**src/rtl/stack_mem_node.sv**
```systemverilog
// rtl/stack_mem_node.sv - multi-port LIFO stack node with round-robin push/pop arbitration
module stack_mem_node #(
   parameter int WIDTH = 8,
   parameter int DEPTH = 15,
   parameter int NPORT = 4
) (
   input  logic                         clk,
   input  logic                         reset,
   input  logic                         clear,
   input  logic [NPORT-1:0]             push_valid,
   input  logic [NPORT*WIDTH-1:0]       push_data,
   output logic [NPORT-1:0]             push_ready,
   input  logic [NPORT-1:0]             pop_req,
   output logic [NPORT-1:0]             pop_valid,
   output logic [WIDTH-1:0]             pop_data,
   output logic [$clog2(DEPTH+1)-1:0]   count,
   output logic                         empty,
   output logic                         full
);

   localparam int CW = $clog2(DEPTH+1);
   localparam int AW = $clog2(DEPTH);
   localparam int PW = (NPORT > 1) ? $clog2(NPORT) : 1;

   logic [CW-1:0]    count_q, count_d;
   logic [PW-1:0]    prr_q, prr_d, orr_q, orr_d;
   logic [WIDTH-1:0] mem_q [DEPTH];

   logic             push_go, pop_go;
   logic [PW-1:0]    push_idx, pop_idx;
   logic             wr_en;
   logic [AW-1:0]    wr_addr, top_addr;
   logic [WIDTH-1:0] wr_data;

   assign top_addr = AW'(count_q - 1'b1);

   // A full stack refuses pushes even if a pop frees a slot this cycle.
   always_comb begin : arb
      logic [PW-1:0] j;
      push_ready = '0;
      pop_valid  = '0;
      push_go    = 1'b0;
      pop_go     = 1'b0;
      push_idx   = '0;
      pop_idx    = '0;
      j          = '0;
      if (!clear && count_q != CW'(DEPTH)) begin
         for (int k = 0; k < NPORT; k++) begin
            j = PW'((int'(prr_q) + k) % NPORT);
            if (!push_go && push_valid[j]) begin
               push_go       = 1'b1;
               push_idx      = j;
               push_ready[j] = 1'b1;
            end
         end
      end
      if (!clear && count_q != '0) begin
         for (int k = 0; k < NPORT; k++) begin
            j = PW'((int'(orr_q) + k) % NPORT);
            if (!pop_go && pop_req[j]) begin
               pop_go       = 1'b1;
               pop_idx      = j;
               pop_valid[j] = 1'b1;
            end
         end
      end
   end

   always_comb begin
      count_d = count_q;
      prr_d   = prr_q;
      orr_d   = orr_q;
      wr_en   = 1'b0;
      wr_addr = top_addr;
      wr_data = push_data[int'(push_idx)*WIDTH +: WIDTH];
      if (clear) begin
         count_d = '0;
      end else begin
         // Simultaneous push/pop overwrites the old top after the popper has taken it.
         if (push_go && pop_go) begin
            wr_en = 1'b1;
         end else if (push_go) begin
            wr_en   = 1'b1;
            wr_addr = AW'(count_q);
            count_d = count_q + 1'b1;
         end else if (pop_go) begin
            count_d = count_q - 1'b1;
         end
         if (push_go) prr_d = (push_idx == PW'(NPORT-1)) ? '0 : push_idx + 1'b1;
         if (pop_go)  orr_d = (pop_idx  == PW'(NPORT-1)) ? '0 : pop_idx  + 1'b1;
      end
   end

   always_ff @(posedge clk or posedge reset) begin
      if (reset) begin
         count_q <= '0;
         prr_q   <= '0;
         orr_q   <= '0;
      end else begin
         count_q <= count_d;
         prr_q   <= prr_d;
         orr_q   <= orr_d;
      end
   end

   always_ff @(posedge clk) begin
      if (wr_en && !reset) mem_q[wr_addr] <= wr_data;
   end

   assign pop_data = (count_q != '0) ? mem_q[top_addr] : '0;
   assign count    = count_q;
   assign empty    = (count_q == '0);
   assign full     = (count_q == CW'(DEPTH));

endmodule
```
**config.mk**
```make
export PLATFORM = asap7
export DESIGN_NAME = stack_mem_node
export DESIGN_NICKNAME = d
export VERILOG_FILES = /design/src/rtl/stack_mem_node.sv
export SDC_FILE = /design/constraint.sdc
export NUM_CORES = 1
export LEC_CHECK = 0
export BUFFER_PORTS_ARGS = -buffer_cell BUFx4_ASAP7_75t_R
export CAP_MARGIN = 0
export CORE_UTILIZATION = 40
export CORNER = TC
export DETAILED_ROUTE_END_ITERATION = 7
export HOLD_SLACK_MARGIN = 5.0
export PLACE_DENSITY = 0.64
export REMOVE_ABC_BUFFERS = 1
export SYNTH_ARGS = -nofsm -noshare
export SYNTH_HDL_FRONTEND = slang
export SYNTH_SLANG_ARGS = --single-unit
export TNS_END_PERCENT = 50
```
**constraint.sdc**
```tcl
# times in ps, capacitances in fF
create_clock -name clk -period 400 [get_ports clk]
set_clock_uncertainty 5 [all_clocks]
set_input_delay 80 -clock clk [delete_from_list [all_inputs] [get_ports clk]]
set_output_delay 80 -clock clk [all_outputs]
set_load 2 [all_outputs]
```
==> impl_metrics.ini, run 1 <==
[synthesis]
ys_seq_area_share_pct = 35.4
async_flop_share_pct = 6.25
synth_flop_cell = DFFHQNx1
yosysWarnings = 1
synth_seq_cells = 128
ys_types = 44
synthCells = 841
synth.avg_cell_area_um2 = 0.128
syn-cell-area_um2 = 107

[global_route]
grt_overflow = 0
grt_max_degree = 22
first_global_vias = 7355
grt_pass1_wl_um = 3960
grt_usage_pct = 9.19

[setup_path]
crit_fanout = 8
max_stage_delay_ps = 73
end_kind = output pin
worst_path_most_repeated_cell = OA211x2
rr_endpoint = mem_q[0][3]
crit_chain = BUFx6f > NAND3x2 > NAND2x1 > OA211x2 > OA211x2 > OA21x2 > OA221x2 > NOR2x1 > BUFx4f
cp.arrival_ps = 397
r2r_cells = 10
r2r-start = count[1]
critPathRequiredTime_ps = 315
cp-start-kind = register
crit_type = register to output pin
cp-startpoint = count[0]
reg2reg_slack_ps = 3
slowest_stage = DFFASRHQNx1

[clock_network]
cts_max_level = 4
cts-root-buf = BUFx4
cts_sinks = 128
cts_tree = done
clk_latency_ps = 87
clk_pin_slew_ps = 16
clk_path_buf_depth = 2
cts_made_buffers = 17

[finish]
areaGrowthSynthToFinish_pct = 21.2
n_antenna_cell = 0
fillers = 1334
nets = 1001
drive_gt1_share_pct = 46.5

[die]
die_y_um = 18.4
die_area_um2 = 338
design.core.area_um2 = 264
die_w_um = 18.4
boundaryPins = 65
placementRows = 60
initial_core_util_pct = 40.7

[pwr]
p_int_mw = 1.61
p_comb_share_pct = 51.0
clkPwrFrac_pct = 19.3
seq_power_share_pct = 29.7
p_sw_uw = 836
leakage_nw = 128
powerDensity_mw_per_mm2 = 18800
irDropWorstVdd_mv = 6.10
switching_share_pct = 34.1

[drt]
wl_per_cell_um = 2.37
drt-m2-wl_um = 1040
drc = 0
vias = 8248
wirelength_um = 2580
wl_m3_um = 1260
first_pass_iters = 4
top_layer_used = M5
first_iter_violations = 222
via_per_inst = 7.57
ant_nets = 0
dr_wl_m4_um = 200

[sta]
finalHoldViolCount = 0
period_share_pct = 121
max_clock_freq_mhz = 2070
finalMaxSlewViolations = 0
setup-tns-final_ps = -873
fin_crit_ps = 482
rsz0062_at_grt = true
tightest_slew_ps = 77.6
timing.hold.ws_ps = 23.1
setup_slack_ps = -82.4
slew-limit-headroom_pct = 75.8
setup_viol = 17

[flow_run]
cap_violations = 0

[place]
dp_hpwl_um = 1780
dp_slack_ps = 2.29
gp_congestion = 0.567
portBuffers = 64

[status]
violations = negative setup slack
outcome = complete, but fails checks

[min_path]
hold_class = input pin to async pin
==> worst max-delay path by stage <==
stage / end / depth (start not counted)
4_1_cts: pop_data[3] / 8
2_1_floorplan: pop_data[2] / 7
3_3_place_gp: mem_q[2][3] / 9
5_1_grt: pop_data[3] / 9
3_5_place_dp: pop_data[4] / 8
6_report: pop_data[3] / 9
==> metal layers <==
metal / up-vias / track usage [%]
M1: 3131 / -
M5: 0 / 2.29
M6: 0 / 0
M4: 84 / 2.20
M3: 424 / 18.3
M7: - / 0
M2: 4609 / 22.0
==> cells in the mapped netlist, drive strengths merged (2+ instances only) <==
cell type	n	area (µm²)
OR4	10	1.04
NOR2	17	1.49
OR2	4	0.350
NAND3	2	0.321
OR3	31	2.71
AND3	14	1.36
AO22	3	0.394
DFFHQN	120	35.0
OA221	2	0.467
AOI21	17	1.98
OAI21	9	1.05
AND2	48	4.26
OA211	22	2.57
AO221	14	2.04
AOI22	2	0.292
OAI22	5	0.729
AO32	10	1.17
INV	35	1.55
BUF	76	7.77
AO21	72	6.30
XNOR2	6	0.991
DFFASRHQN	8	3.03
OA21	149	15.2
NAND2	152	13.4
AND4	2	0.204
OA222	3	0.525
==> layout by cell type, fill, tap and decap left out, drive strengths merged, types with 2 or more instances in the layout <==
| master | netlist | layout |
|---|---|---|
| BUF | 76 | 189 |
| NAND2 | 152 | 152 |
| OA21 | 149 | 149 |
| DFFHQN | 120 | 120 |
| AO21 | 72 | 72 |
| AND2 | 48 | 48 |
| INV | 35 | 40 |
| OR3 | 31 | 31 |
| OA211 | 22 | 22 |
| AOI21 | 17 | 17 |
| NOR2 | 17 | 17 |
| AO221 | 14 | 14 |
| AND3 | 14 | 14 |
| AO32 | 10 | 10 |
| OR4 | 10 | 10 |
| OAI21 | 9 | 9 |
| DFFASRHQN | 8 | 8 |
| TIEHI | 1 | 8 |
| XNOR2 | 6 | 6 |
| OAI22 | 5 | 5 |
| OR2 | 4 | 4 |
| CKINVDC | 0 | 4 |
| AO22 | 3 | 3 |
| OA222 | 3 | 3 |
| AOI22 | 2 | 2 |
| AND4 | 2 | 2 |
| OA221 | 2 | 2 |
| NAND3 | 2 | 2 |
==> logic make-up (layout without fill, tap and decap cells) <==
family          count (synthesis)  after routing  share of synthesized area, %
xor+xnor                        7              7                          1.07
other cells                     1              8                        0.0407
simple gates                  281            281                          23.5
buf+inv                       111            233                          8.67
compound gates                313            313                          31.3
flops                         128            128                          35.4
==> worst max-delay path: cells and delay by family, from the launching register on <==
family	cells	cell delay, ps
buffers and inverters	2	53
flip-flops	1	73
AO/OA/AOI/OAI	4	134
AND/OR/NAND/NOR	3	48
==> cell type report <==
type | instances | area (µm²) | share of cell area (%)
Clock buffer | 22 | 5.23 | 4.02
Clock inverter | 9 | 1.75 | 1.34
Inverter | 35 | 1.63 | 1.25
Multi-Input combinational cell | 601 | 61.2 | 47.0
Sequential cell | 128 | 38.0 | 29.2
Tap cell | 120 | 3.50 | 2.69
Tie cell | 8 | 0.350 | 0.269
Timing Repair Buffer | 167 | 18.6 | 14.3
==> what timing repair did <==
item / 4_1_cts / 5_1_grt
cloned: 2 / 0
endpoints found under the setup margin: 16 / 20
gates resized for setup: 50 / 19
setup buffers: 21 / 3
endpoints found under the hold margin: 0 / 0
hold buffers: 0 / 0
pin swaps: 22 / 16
==> power groups by stage <==
stage | Clock, mW | Sequential [mW] | Combinational [mW]
floorplan | 0 | 0.774 | 0.802
global placement | 0 | 0.744 | 1.14
detailed placement | 0 | 0.742 | 1.14
CTS | 0.474 | 0.729 | 1.23
global route | 0.486 | 0.737 | 1.30
finish | 0.473 | 0.728 | 1.25
==> state kept, by name (all words and copies together) (netlist names) <==
| signal | count |
|---|---|
| count | 4 |
| orr_q | 2 |
| prr_q | 2 |
| mem_q | 120 |
==> stage by stage <==
step | util, % | total power [mW] | area, µm² | std cells
floorplan | - | 1.58 | 100 | 772
global placement | 44.9 | 1.88 | 119 | 1034
detailed placement | 44.9 | 1.88 | 119 | 1034
CTS | 49.0 | 2.43 | 129 | 1088
global route | 49.3 | 2.52 | 130 | 1090
finish | 49.3 | 2.45 | 130 | 1090
(Power assumes the default switching activity.)
==> inputs of run 2 (changes only) <==
--- a/config.mk
+++ b/config.mk
@@ -7,11 +7,11 @@
 export LEC_CHECK = 0
 export BUFFER_PORTS_ARGS = -buffer_cell BUFx4_ASAP7_75t_R
 export CAP_MARGIN = 0
-export CORE_UTILIZATION = 40
+export CORE_UTILIZATION = 55
 export CORNER = TC
 export DETAILED_ROUTE_END_ITERATION = 7
 export HOLD_SLACK_MARGIN = 5.0
-export PLACE_DENSITY = 0.64
+export PLACE_DENSITY = 0.82
 export REMOVE_ABC_BUFFERS = 1
 export SYNTH_ARGS = -nofsm -noshare
 export SYNTH_HDL_FRONTEND = slang
==> impl_metrics.ini, run 2 (same netlist as run 1, synthesis figures left out) <==
[sta]
setup_slack_ps = -84.7
finalMaxSlewViolations = 0
rsz0062_at_grt = true
finalHoldViolCount = 0
period_share_pct = 121
slew-limit-headroom_pct = 75.9
setup-tns-final_ps = -3049
setup_viol = 128
timing.hold.ws_ps = 22.3
fin_crit_ps = 485
tightest_slew_ps = 77.3
max_clock_freq_mhz = 2060

[die]
die_w_um = 16.0
die_area_um2 = 255
design.core.area_um2 = 192
die_y_um = 16.0
initial_core_util_pct = 56.0
placementRows = 51
boundaryPins = 65

[setup_path]
cp-startpoint = count[1]
cp.arrival_ps = 400
critPathRequiredTime_ps = 315
crit_type = register to output pin
rr_endpoint = mem_q[9][6]
crit_path_end = pop_data[3]
cp-start-kind = register
crit_fanout = 9
r2r-start = count[1]
reg2reg_slack_ps = -36
end_kind = output pin
r2r_cells = 12

[clock_network]
clk_pin_slew_ps = 15
cts_sinks = 128
cts_tree = done
cts-root-buf = BUFx4
cts_made_buffers = 17
clk_latency_ps = 84
cts_max_level = 4
clk_path_buf_depth = 2

[finish]
n_antenna_cell = 0
areaGrowthSynthToFinish_pct = 19.0
nets = 993
final_common_cell = OA21x2
final_util_pct = 66.7
top_register = mem_q
layout_common_cells = 149 x OA21x2, 148 x NAND2x1, 120 x DFFHQNx1
drive_gt1_share_pct = 46.0
largest_register_ff_count = 120

[global_route]
grt_most_used_layer = M2
grt_overflow = 0
grt_usage_pct = 11.2
grt_pass1_wl_um = 3730
use_m2_pct = 25.5
m4_usage_pct = 3.02
grtUsagem3_pct = 22.9
grt_max_degree = 26
first_global_vias = 7418

[min_path]
hold_class = input pin to async pin

[place]
gp_congestion = 0.584
dp_hpwl_um = 1600
portBuffers = 64

[drt]
first_iter_violations = 233
vias = 8281
wirelength_um = 2440
via_per_inst = 7.78
ant_nets = 0
drc = 0
first_pass_iters = 4
wl_per_cell_um = 2.29

[status]
violations = negative setup slack
outcome = complete, but fails checks

[flow_run]
cap_violations = 0

[pwr]
powerDensity_mw_per_mm2 = 18800
irDropWorstVdd_mv = 5.65
leakage_nw = 125
## run 2: power breakdown
part           internal (mW)  total (mW)  switching [mW]
clock network          0.277       0.456           0.179
registers              0.626       0.727           0.101
logic                  0.672        1.22           0.547
## run 2: per-stage QoR
stage               area [µm²]  setup WS (ps)  total power, mW  instances
detailed placement         117         -0.188             1.85       1004
global placement           117          -3.47             1.85       1004
global route               128          -92.6             2.46       1065
floorplan                  100           -450             1.58        772
finish                     128          -84.7             2.40       1065
CTS                        126          -81.7             2.37       1052
## run 2: timing repair
item                                    CTS  global route
setup buffers                            14             9
resized for setup                        35            18
endpoints found under the setup margin   16           137
pin swaps                                19            10
hold buffers                              0             0
gates cloned                              2             4
## run 2: how the worst min path moves through the flow
stage | start | end | slack, ps
after floorplan | mem_q[3][1] | mem_q[3][1] | 58
after CTS | reset | count[2] | 22
after detailed placement | mem_q[0][7] | mem_q[0][7] | 59
after global routing | reset | count[2] | 20
after global placement | mem_q[13][7] | mem_q[13][7] | 59
final | reset | prr_q[1] | 22
## run 2: critical path, stage by stage (launching register included)
cell,delay [ps]
DFFASRHQNx1,68
BUFx6f,32
BUFx12f,24
AND2x2,21
AO21x1,21
OR2x2,22
OA211x2,34
AO21x1,22
AO22x1,27
NOR2x1,17
BUFx4f,21
## run 2: layout make-up
cell class / instances / area [µm²]
clock buffer: 22 / 4.96
inverter: 35 / 1.62
sequential: 128 / 38.0
multi-input combinational: 601 / 61.0
fill: 900 / 64.0
tap: 102 / 2.97
timing repair inverter: 1 / 0.0875
clock inverter: 10 / 1.43
timing repair buffer: 158 / 17.4
tie: 8 / 0.350
## run 2: layer usage
| metal | wire, µm | part of all wire, % |
|---|---|---|
| M7 | 0 | 0 |
| M6 | 0 | 0 |
| M5 | 75 | 3.1 |
| M4 | 273 | 11 |
| M3 | 1220 | 50 |
| M2 | 865 | 35 |
==> inputs of run 3 (changes only) <==
--- a/config.mk
+++ b/config.mk
@@ -12,7 +12,8 @@
 export DETAILED_ROUTE_END_ITERATION = 7
 export HOLD_SLACK_MARGIN = 5.0
 export PLACE_DENSITY = 0.82
-export REMOVE_ABC_BUFFERS = 1
+export RECOVER_POWER = 100
+export SLEW_MARGIN = 5
 export SYNTH_ARGS = -nofsm -noshare
 export SYNTH_HDL_FRONTEND = slang
 export SYNTH_SLANG_ARGS = --single-unit
==> impl_metrics.ini, run 3 (same netlist as run 1, synthesis figures left out) <==
[global_route]
grt_max_degree = 23
grt_usage_pct = 11.6
grt_most_used_layer = M2
first_global_vias = 7414
use_m2_pct = 26.1
m4_usage_pct = 3.34
grt_pass1_wl_um = 3810
grtUsagem3_pct = 23.9
grt_overflow = 0

[finish]
fillers = 896
n_antenna_cell = 0
final_common_cell = OA21x2
top_register = mem_q
largest_register_ff_count = 120
areaGrowthSynthToFinish_pct = 20.0
nets = 1001
layout_common_cells = 149 x OA21x2, 147 x NAND2x1, 120 x DFFHQNx1
drive_gt1_share_pct = 46.4

[place]
dp_slack_ps = 2.36
gp_congestion = 0.593
dp_hpwl_um = 1680
portBuffers = 64

[setup_path]
crit_family = compound AO/OA/AOI/OAI gates
crit_chain = BUFx6f > BUFx6f > OA21x2 > OA211x2 > AO21x1 > OR3x1 > OA211x2 > OAI22x1 > BUFx4f
cp-startpoint = count[1]
cp-start-kind = register
critPathRequiredTime_ps = 315
crit_fanout = 6
end_kind = output pin
slowest_stage = DFFASRHQNx1
cp.buffers_inverters = 3
cp.arrival_ps = 394
max_stage_delay_ps = 65
crit_type = register to output pin
r2r-start = count[1]

[clock_network]
cts_tree = done
hold_buffers = 0
clk_latency_ps = 83
clk_pin_slew_ps = 16
cts-root-buf = BUFx4
cts_made_buffers = 17
clk_path_buf_depth = 2
cts_sinks = 128
cts_max_level = 4

[sta]
tightest_slew_ps = 76.2
rsz0062_at_grt = true
setup-tns-final_ps = -877
finalMaxSlewViolations = 0
setup_slack_ps = -78.8
period_share_pct = 120
finalHoldViolCount = 0
fin_crit_ps = 479
setup_viol = 21
max_clock_freq_mhz = 2090
slew-limit-headroom_pct = 76.2

[die]
design.core.area_um2 = 192
die_area_um2 = 255
initial_core_util_pct = 56.0
placementRows = 51
die_y_um = 16.0
boundaryPins = 65
die_w_um = 16.0

[flow_run]
cap_violations = 0

[drt]
wl_m3_um = 1250
via_per_inst = 7.64
first_pass_iters = 5
first_iter_violations = 213
ant_nets = 0
wirelength_um = 2480
dr_wl_m4_um = 305
vias = 8195
wl_per_cell_um = 2.31
drt-m2-wl_um = 860
drc = 0

[pwr]
leakage_nw = 128
irDropWorstVdd_mv = 5.18
powerDensity_mw_per_mm2 = 18800

[status]
outcome = complete, but fails checks
violations = negative setup slack

[min_path]
hold_class = input pin to async pin
-- run 3: cell count changes in the layout (fill, tap and decap cells not counted), sizes merged --
cell,delta
BUF,+10
CKINVDC,-2
-- run 3: final timing paths --
| kind | endpoint | slack, ps | cells after the start |
|---|---|---|---|
| worst max-delay path | pop_data[1] | -79 | 9 |
| worst min-delay path | count[3] | 25 | 3 |
| worst max register to register | mem_q[4][6] | -1 | 12 |
| worst min register to register | mem_q[12][3] | 58 | 2 |
| max in group asynchronous | prr_q[1] | 343 | 3 |
| min in group clk | count[3] | 42 | 4 |
-- run 3: cell type report --
cell class                 instances  area, µm²  share of cell area, %
tap                              102       2.97                   2.31
multi-input combinational        601       60.9                   47.2
clock buffer                      23       4.97                   3.86
clock inverter                     9      0.758                  0.588
inverter                          35       1.63                   1.27
sequential                       128       38.0                   29.5
timing repair buffer             167       19.3                   15.0
tie                                8      0.350                  0.272
-- run 3: metrics by stage --
stage	cell area (µm²)	hold slack, ps	power [mW]	cells	util, %
floorplan	108	57.5	1.63	848	-
global placement	118	59.1	1.87	1013	61.5
detailed placement	118	59.3	1.88	1013	61.5
CTS	127	20.2	2.39	1063	66.3
global route	129	21.8	2.48	1073	67.2
finish	129	25.2	2.42	1073	67.2
-- run 3: repair_timing --
item	4_1_cts	5_1_grt
pin swaps	20	14
resized for setup	44	17
setup endpoints to repair	16	36
cloned	2	1
setup buffers	16	9
-- run 3: power by group --
group / total [mW] / switching (mW) / leakage (nW) / internal (mW)
Combinational: 1.25 / 0.550 / 91.4 / 0.704
Sequential: 0.727 / 0.101 / 27.9 / 0.626
Clock: 0.437 / 0.166 / 8.39 / 0.270
-- run 3: worst register-to-register path, delay by kind of cell, from the launching register on --
family | cells | stage delay, ps
AOI/OAI and AO/OA | 3 | 61
DFF | 1 | 65
buffers and inverters | 5 | 132
and+or+nand+nor | 4 | 126
-- run 3: layer usage --
metal  part of all wire [%]  up-vias
M1                        -     3133
M2                       35     4403
M3                       50      583
M4                       12       76
M5                      2.6        0
M6                        0        0
M7                        0        -
